$ cat src/rtl/lidar_pkg.sv
`default_nettype none
// ============================================================================
// Module   : lidar_pkg
// Brief    : Shared point type and stream FSM encoding for the LiDAR path.
// Revision : 1.0 - initial release
// ============================================================================
package lidar_pkg;

    localparam int COORD_W = 8;

    typedef struct packed {
        logic [COORD_W-1:0] x;
        logic [COORD_W-1:0] y;
        logic [COORD_W-1:0] z;
    } point_t;

    typedef enum logic [1:0] {
        IDLE = 2'd0,
        SEND = 2'd1,
        WAIT = 2'd2,
        FIN  = 2'd3
    } tx_state_t;

endpackage : lidar_pkg
`default_nettype wire

$ cat src/rtl/point_buf.sv
`default_nettype none
// ============================================================================
// Module   : point_buf
// Brief    : DEPTH x 24-bit point register array, one write port and one
//            combinational read port.
// Revision : 1.0 - initial release
// ============================================================================
module point_buf
    import lidar_pkg::*;
#(
    parameter int DEPTH = 64,
    parameter int AW    = 6
) (
    input  logic          clk,
    input  logic          i_wr_en,
    input  logic [AW-1:0] i_wr_addr,
    input  point_t        i_wr_data,
    input  logic [AW-1:0] i_rd_addr,
    output point_t        o_rd_data
);

    // Contents need no reset: the owner's fill count gates what is readable.
    point_t r_mem [DEPTH];

    always_ff @(posedge clk) begin
        if (i_wr_en) begin
            r_mem[i_wr_addr] <= i_wr_data;
        end
    end

    assign o_rd_data = r_mem[i_rd_addr];

endmodule : point_buf
`default_nettype wire

$ cat src/rtl/point_stream_tx.sv
`default_nettype none
// ============================================================================
// Module   : point_stream_tx
// Brief    : Buffers host-loaded points and replays them on a valid/last
//            stream with an optional fixed inter-beat gap.
// Revision : 1.0 - initial release
// ============================================================================
module point_stream_tx
    import lidar_pkg::*;
#(
    parameter int DEPTH = 64,
    parameter int AW    = 6,
    parameter int GAP   = 0
) (
    input  logic               clk,
    input  logic               rst_n,
    input  logic               wr_en,
    input  logic [COORD_W-1:0] wr_x,
    input  logic [COORD_W-1:0] wr_y,
    input  logic [COORD_W-1:0] wr_z,
    input  logic               clear,
    input  logic               start,
    output logic [COORD_W-1:0] x,
    output logic [COORD_W-1:0] y,
    output logic [COORD_W-1:0] z,
    output logic               valid,
    output logic               last,
    output logic               busy,
    output logic               done,
    output logic [AW:0]        count,
    output logic               ovf
);

    localparam logic [3:0]  c_gap_reload = (GAP > 0) ? 4'(GAP - 1) : 4'd0;
    localparam logic [AW:0] c_cnt_one    = (AW + 1)'(1);

    tx_state_t   r_state, w_state_nxt;
    logic [AW:0] r_rd_ptr, w_rd_ptr_nxt;
    logic [3:0]  r_gap_cnt, w_gap_nxt;
    point_t      r_pt, w_pt_nxt;
    logic        r_valid, w_valid_nxt;
    logic        r_last, w_last_nxt;
    logic        r_busy, w_busy_nxt;
    logic        r_done, w_done_nxt;
    logic [AW:0] r_count;
    logic        r_ovf;

    logic        w_full, w_clear_ok, w_start_ok, w_wr_ok, w_ovf_set;
    logic        w_first, w_beat;
    logic [AW:0] w_ptr;
    point_t      w_wr_pt, w_rd_pt;

    assign w_full     = r_count[AW];
    assign w_clear_ok = clear & ~r_busy;
    assign w_start_ok = start & (r_state == IDLE) & ~w_clear_ok;
    assign w_wr_ok    = wr_en & ~r_busy & ~w_full & ~clear & ~w_start_ok;
    assign w_ovf_set  = wr_en & ~r_busy & w_full & ~clear;

    // The first beat is issued straight out of IDLE so it appears the cycle
    // after start; later beats come from SEND with the live read pointer.
    assign w_first = w_start_ok & (r_count != '0);
    assign w_beat  = w_first | (r_state == SEND);
    assign w_ptr   = w_first ? '0 : r_rd_ptr;
    assign w_wr_pt = '{x: wr_x, y: wr_y, z: wr_z};

    point_buf #(
        .DEPTH (DEPTH),
        .AW    (AW)
    ) u_buf (
        .clk       (clk),
        .i_wr_en   (w_wr_ok),
        .i_wr_addr (r_count[AW-1:0]),
        .i_wr_data (w_wr_pt),
        .i_rd_addr (w_ptr[AW-1:0]),
        .o_rd_data (w_rd_pt)
    );

    always_ff @(posedge clk or negedge rst_n) begin
        if (!rst_n) begin
            r_state   <= IDLE;
            r_rd_ptr  <= '0;
            r_gap_cnt <= '0;
            r_pt      <= '0;
            r_valid   <= 1'b0;
            r_last    <= 1'b0;
            r_busy    <= 1'b0;
            r_done    <= 1'b0;
            r_count   <= '0;
            r_ovf     <= 1'b0;
        end else begin
            r_state   <= w_state_nxt;
            r_rd_ptr  <= w_rd_ptr_nxt;
            r_gap_cnt <= w_gap_nxt;
            r_pt      <= w_pt_nxt;
            r_valid   <= w_valid_nxt;
            r_last    <= w_last_nxt;
            r_busy    <= w_busy_nxt;
            r_done    <= w_done_nxt;
            if (w_clear_ok) begin
                r_count <= '0;
                r_ovf   <= 1'b0;
            end else begin
                if (w_wr_ok) begin
                    r_count <= r_count + c_cnt_one;
                end
                if (w_ovf_set) begin
                    r_ovf <= 1'b1;
                end
            end
        end
    end

    always_comb begin
        w_state_nxt  = r_state;
        w_rd_ptr_nxt = r_rd_ptr;
        w_gap_nxt    = r_gap_cnt;
        w_pt_nxt     = r_pt;
        w_valid_nxt  = 1'b0;
        w_last_nxt   = 1'b0;
        w_busy_nxt   = r_busy;
        w_done_nxt   = r_done;

        case (r_state)
            IDLE: begin
                if (w_start_ok) begin
                    w_done_nxt = 1'b0;
                    if (w_first) begin
                        w_busy_nxt = 1'b1;
                    end else begin
                        w_state_nxt = FIN;
                    end
                end
            end
            WAIT: begin
                if (r_gap_cnt == 4'd0) begin
                    w_state_nxt = SEND;
                end else begin
                    w_gap_nxt = r_gap_cnt - 4'd1;
                end
            end
            FIN: begin
                w_busy_nxt  = 1'b0;
                w_done_nxt  = 1'b1;
                w_state_nxt = IDLE;
            end
            default: ;
        endcase

        if (w_beat) begin
            w_pt_nxt     = w_rd_pt;
            w_valid_nxt  = 1'b1;
            w_last_nxt   = (w_ptr == r_count - c_cnt_one);
            w_rd_ptr_nxt = w_ptr + c_cnt_one;
            if (w_last_nxt) begin
                w_state_nxt = FIN;
            end else if (GAP > 0) begin
                w_state_nxt = WAIT;
                w_gap_nxt   = c_gap_reload;
            end else begin
                w_state_nxt = SEND;
            end
        end

        if (w_clear_ok) begin
            w_done_nxt = 1'b0;
        end
    end

    assign x     = r_pt.x;
    assign y     = r_pt.y;
    assign z     = r_pt.z;
    assign valid = r_valid;
    assign last  = r_last;
    assign busy  = r_busy;
    assign done  = r_done;
    assign count = r_count;
    assign ovf   = r_ovf;

endmodule : point_stream_tx
`default_nettype wire

$ cat config.mk
export PLATFORM = ihp-sg13g2
export DESIGN_NAME = point_stream_tx
export DESIGN_NICKNAME = d
export VERILOG_FILES = /design/src/rtl/lidar_pkg.sv /design/src/rtl/point_buf.sv /design/src/rtl/point_stream_tx.sv
export SDC_FILE = /design/constraint.sdc
export NUM_CORES = 2
export LEC_CHECK = 0
export BUFFER_PORTS_ARGS = -buffer_cell sg13g2_buf_2
export CORE_ASPECT_RATIO = 0.6
export CORE_MARGIN = 25
export CORE_UTILIZATION = 30
export DETAILED_ROUTE_END_ITERATION = 12
export GPL_TIMING_DRIVEN = 0
export SYNTH_ARGS = -nofsm -noshare
export SYNTH_HDL_FRONTEND = slang
export SYNTH_HIERARCHICAL = 1
export SYNTH_SLANG_ARGS = --single-unit
export TNS_END_PERCENT = 20
$ cat constraint.sdc
create_clock -name clk -period 3 [get_ports clk]
set_clock_uncertainty 0.05 [all_clocks]
set_input_delay 0.15 -clock clk [delete_from_list [all_inputs] [get_ports clk]]
set_output_delay 0.15 -clock clk [all_outputs]
set_load 0.02 [all_outputs]
Word level (Yosys, flattened, before mapping) --
Memory sizes are Yosys's and may differ from the RTL's. A register that Yosys moved wholly into a read port is not among the register bits. Index checks and enable logic that the tools add are counted. W data, S select, Z words.
Cells by class: muxes and demuxes 21, add/sub/neg operators 4, bitwise logic cells 17, reduce and logical (&&, ||, !) cells 13, eq/ne operators 10
Operators with widths (count):
- $mux W7 | 3
- $add A7 B1 Y7 const B | 2
- $ne A3 B3 Y1 const B | 4
- $and A1 B1 Y1 | 10
- $mux W1 | 10
- $mux W2 | 5
- $eq A7 B7 Y1 | 1
- $reduce_bool A7 Y1 | 1
- $sub A7 B1 Y7 const B | 1
- $not A1 Y1 | 6
- $pmux W2 S3 | 1
- $reduce_bool A2 Y1 | 3
- $eq A2 B2 Y1 const B | 2
- $logic_not A4 Y1 | 1
- $ne A2 B2 Y1 const B | 2
- $pmux W1 S2 | 2
- $reduce_and A2 Y1 | 2
- $reduce_and A4 Y1 | 1
- $reduce_bool A4 Y1 | 1
- $sub A4 B1 Y4 const B | 1
- $reduce_and A3 Y1 | 1
- $reduce_bool A3 Y1 | 1
- $eq A2 B1 Y1 const B | 1
- $logic_not A2 Y1 | 1
- 2 further kinds | 2
Word-level totals: memories kept 1, logic and storage cells 75, bits in writable memories 1536, register bits 25, bits of input ports 29
Memory list:
- u_buf.r_mem | words 64, bits a word 24, rd ports 1, clocked after memory_dff 1, wr ports 1, RTL line point_buf.sv:23 | point_t r_mem [DEPTH];

Longest topological paths before layout --
depth after elaboration 9, depth in mapped cells 17, gate-level depth less buffers 11

Cells and area by module --
Netlist, hierarchy kept.
Modules (own cells, without submodules):
- point_buf | area an instance 133581.6 µm², sequential area each 75246.8 µm², cells an instance 4618, instances 1
- point_stream_tx | area an instance 4347.2 µm², sequential area each 2400.5 µm², cells an instance 228, instances 1

Worst setup path after synthesis --
Ideal clock, no wire load.
path kind reg2reg, from reg r_count[0], in the netlist count[0], to reg z[5] (netlist name), cell stages (with the launch flop) 16, data required time 2828 ps, setup time 122 ps, arrival 2165 ps, path slack 663 ps, cell sequence dfrbpq_1 -> buf_8 -> nor3_2 -> nand3_1 -> nor2b_2 -> buf_1 -> nor2b_1 -> buf_16 -> buf_16 -> buf_16 -> buf_8 -> mux4_1 -> mux4_1 -> nor3_1 -> nor3_1 -> mux2_1
Between the ends: longest elaborated chain between the ends 3, elaborated cells on any way between the ends 4, classes of those cells mux: 1; bitwise: 2; reduce/logical: 1
Ends and longest elaborated chain:
- start: declaration | RTL line point_stream_tx.sv:45 | logic [AW:0] r_count;
- start signal: assignment | RTL line point_stream_tx.sv:104 | r_count <= r_count + c_cnt_one;
- $reduce_bool A7 Y1 | RTL line point_stream_tx.sv:61 | assign w_first = w_start_ok & (r_count != '0);
- $and A1 B1 Y1 | RTL line point_stream_tx.sv:61
- $mux W7 | RTL line point_stream_tx.sv:63 | assign w_ptr = w_first ? '0 : r_rd_ptr;
- via w_ptr[2] | RTL line point_stream_tx.sv:50 | logic [AW:0] w_ptr;
The timed path passes the listed nets, and every way through them passes these cells. A chain may end at the register's enable or synchronous reset.

Worst setup path in the final report --
from reg r_count[0], in the netlist count[0], to reg z[0] (netlist name)
Between the ends: longest elaborated chain between the ends 3, elaborated cells on any way between the ends 4, classes of those cells mux: 1; bitwise: 2; reduce/logical: 1
Ends and longest elaborated chain (RTL line):
- $reduce_bool A7 Y1 | point_stream_tx.sv:61
- $and A1 B1 Y1 | point_stream_tx.sv:61
- $mux W7 | point_stream_tx.sv:63
- via w_ptr[4] | point_stream_tx.sv:50
The timed path passes the listed nets, and every way through them passes these cells.

==> results.txt <==
Filler cell count - 26,700
H-tree lvl count - 5
Sequential cell area - 77,700 sq um
Area growth syn-to-layout - 22.4%
Final non-filler cell total - 7,271
Routed Metal3 length - 254,000 um
Number of nets with antenna violations after routing - 0
Simple-Gate Fraction of Synth Area - 0.0328
Violations in the final reports - fanout limit, setup timing
Number of global-route vias before repair - 50,800
Full die area - 532,000 sq um
Cell count after synthesis - 4,846
Area fraction in compound gates after synthesis - 0.0152
WP data required - 3.25 ns
Sequential share of power - 0.414
Max Slew Vio Count - 0
Longest Clk Path Bufs - 4
Wirelength, routed - 452,000 um
Outcome - finished, violations left
Power Total - 72.9 mW
CP Capture Point - z[0]
Pins over their fanout limit - 4
Placeable core area - 456,000 sq um
Final Cycle Share - 1.10
Clock latency on the worst-skew pair - 0.43 ns
Layout Utilization - 0.370
Area of all placed cells without fillers - 169,000 sq um
Number of primary I/O pins - 65
Crit path setup slack, layout - -0.288 ns
Placed instance area - 153,000 sq um
Clk Tree Root Cell - sg13g2_buf_16
Setup-failing EPs final - 10
First-pass GRT wire length - 579,000 um
Part of the power in the clock network - 0.270
Post-synthesis cell type count - 39
Post-placement cell count - 6,871
Transition time of the tightest slew-check pin - 0.651 ns
Clock transition at the registers of the reported paths - 0.03 ns
R2r endpoint - z[0]
Pre-antenna DRT Iters - 5
Standard-cell rows - 138
Number of synthesized register bits - 1,585
Place WS - -2.91 ns
Launch point of the worst reg-to-reg path - count[0]
Part of the power in combinational logic - 0.317
Critical Path Source Type - register
Number of clock sinks - 1,585
Total half-perimeter wirelength after legalization and detailed placement - 367,000 um
Worst IR drop on VDD - 10.5 mV
Detail Route Metal4 WL - 14,300 um
Num CTS Buffers - 240
Routability Congestion - 0.533
Inserted tap cell count - 0
Routed WL per cell - 62.1 um
Sw Ratio - 0.263
Most instantiated flip-flop cell in the synthesis netlist - sg13g2_dfrbpq_1
RSZ-0062 raised after global routing - yes
Cell leakage power - 19,300 nW
Y dimension of the die - 575 um
Remaining DRCs - 0
Share of post-route cells with drive strength above 1 - 0.133
Relative slew slack - 0.741
CP max FO - 8
Portion of the post-synthesis area used by sequential elements - 0.563
Synth Cell Area - 138,000 sq um
Metal2 Routed Length - 165,000 um
Post-synthesis share of cell area spent on xor and xnor gates - 0.00158
Leading cell type in the layout, fill and taps excluded - sg13g2_mux2_1
TritonCTS clock tree - built
Tightest Hold Check Type - input pin to async pin
Number of cells on the worst reg-to-reg path - 20
Violation count after the first detailed-route iteration - 3,672
Switching Power - 19.2 mW
Internal Pwr Total - 53.7 mW
Starting density of the core - 0.302
Arrival time at the worst endpoint - 3.54 ns
Pin count of the biggest net entering global routing - 9
Total negative slack - -1.56 ns
Mean instance size in the synthesized netlist - 28.5 sq um
Count of maximum capacitance violations - 0
Power per Cell Area - 432 nW/um^2
Detailed-route vias per instance - 6.56
Overall routing resource usage - 0.106
Final net count - 7,263
Worst-case register-to-register setup slack - -0.29 ns
Number of warning messages in the yosys log - 4
Mux share of post-synthesis cell area - 0.318
Commonest non-fill, non-tap cells in the layout - 1,598 x sg13g2_mux2_1, 1,577 x sg13g2_dfrbpq_1, 1,536 x sg13g2_tiehi
Endpoint kind of the worst setup timing path - register
Vias post-DR - 47,700
Buffers on Ports - 40
Crit Path Class - register to register
Global route overflow - 0
X dimension of the die - 925 um
Final hold slack - 0.113 ns
Final Hold Viols - 0
Combined area of the multi-input logic cells - 50,800 sq um
Max Clk Rate - 304 MHz
Crit path time final - 3.29 ns
Combinational family with the most area after synthesis - multiplexers
Worst setup path startpoint - count[0]
Initial antenna violation count - 1
[synth_stat cells, types with 36 or more instances]
cell / number / area, sq um
sg13g2_buf_4: 81 / 1180
sg13g2_nor2_1: 106 / 769
sg13g2_mux2_1: 1599 / 29000
sg13g2_nor2_2: 54 / 588
sg13g2_nand2b_1: 71 / 644
sg13g2_dfrbpq_1: 1585 / 77600
sg13g2_buf_8: 214 / 5050
sg13g2_buf_16: 36 / 1630
sg13g2_nand3_1: 37 / 336
sg13g2_nand2_1: 59 / 428
sg13g2_a22oi_1: 48 / 521
sg13g2_mux4_1: 389 / 14800
sg13g2_o21ai_1: 112 / 1020
sg13g2_buf_1: 182 / 1320
[how the worst min path moves through the flow]
stage	from	cells past startpoint	to
after floorplan	rst_n	0	busy
after global routing	rst_n	2	x[5]
after detailed placement	ovf	2	ovf
after global placement	r_gap_cnt[3]	2	r_gap_cnt[3]
after CTS	rst_n	2	x[5]
final	rst_n	2	x[5]
[critical path: stages (launching register included)]
cell,delay [ns]
sg13g2_dfrbpq_2,0.19
sg13g2_nor3_2,0.11
sg13g2_buf_1,0.10
sg13g2_nand3_1,0.11
sg13g2_nor2b_2,0.13
sg13g2_buf_2,0.09
sg13g2_buf_8,0.09
sg13g2_buf_1,0.09
sg13g2_nor2b_2,0.12
sg13g2_buf_8,0.11
sg13g2_buf_4,0.13
sg13g2_nor2b_1,0.11
sg13g2_buf_2,0.12
sg13g2_nand2_1,0.10
sg13g2_buf_4,0.12
sg13g2_buf_4,0.12
sg13g2_o21ai_1,0.46
sg13g2_nor4_2,0.29
sg13g2_a22oi_1,0.33
sg13g2_inv_1,0.08
sg13g2_mux2_1,0.12
[final cells by class]
type / count / area share
Clock buffer: 262 / 0.0704
Clock inverter: 1 / 0.0000322
Tie cell: 1536 / 0.0660
Antenna cell: 16 / 0.000516
Sequential cell: 1585 / 0.460
Inverter: 23 / 0.000838
Multi-Input combinational cell: 2692 / 0.301
Timing Repair Buffer: 613 / 0.0417
Buffer: 543 / 0.0593
[metal layers]
| layer | up-vias | track usage | share of wire |
|---|---|---|---|
| Metal2 | 23100 | 0.175 | 0.37 |
| Metal1 | 22800 | - | - |
| Metal5 | - | 0.0162 | 0.042 |
| Metal4 | 272 | 0.00670 | 0.032 |
| Metal3 | 1549 | 0.218 | 0.56 |
[state kept, by name, indices dropped and copies added (netlist names)]
| register | flops |
|---|---|
| busy | 1 |
| last | 1 |
| u_buf/r_mem | 1536 |
| count | 7 |
| r_rd_ptr | 7 |
| r_gap_cnt | 4 |
| x | 8 |
| r_state | 2 |
| valid | 1 |
| y | 8 |
| done | 1 |
| z | 8 |
| ovf | 1 |
[what timing repair did]
| action | 4_1_cts | 5_1_grt |
|---|---|---|
| hold buffers | 7 | 0 |
| endpoints found under the setup margin | 24 | 293 |
| resized for setup | 321 | 163 |
| pin swaps | 34 | 68 |
| hold endpoints to repair | 26 | 0 |
| gates cloned | 0 | 0 |
| setup buffers | 89 | 51 |
[cells by family after synthesis]
family | after synthesis
flip-flops | 1585
multiplexers | 1988
AND/OR/NAND/NOR | 478
AO/OA/AOI/OAI | 211
XOR/XNOR | 15
other | 1
buffers and inverters | 568
[power groups by stage]
stage,Clock (mW),Sequential [mW],Combinational (mW)
after floorplan,0,30.3,11.7
after global placement,0,30.4,18.5
after detailed placement,0,30.4,20.5
after CTS,19.4,30.1,21.6
after global routing,20.2,30.2,23.2
final,19.6,30.1,23.1
No activity file was read; power rests on OpenSTA's default activity.
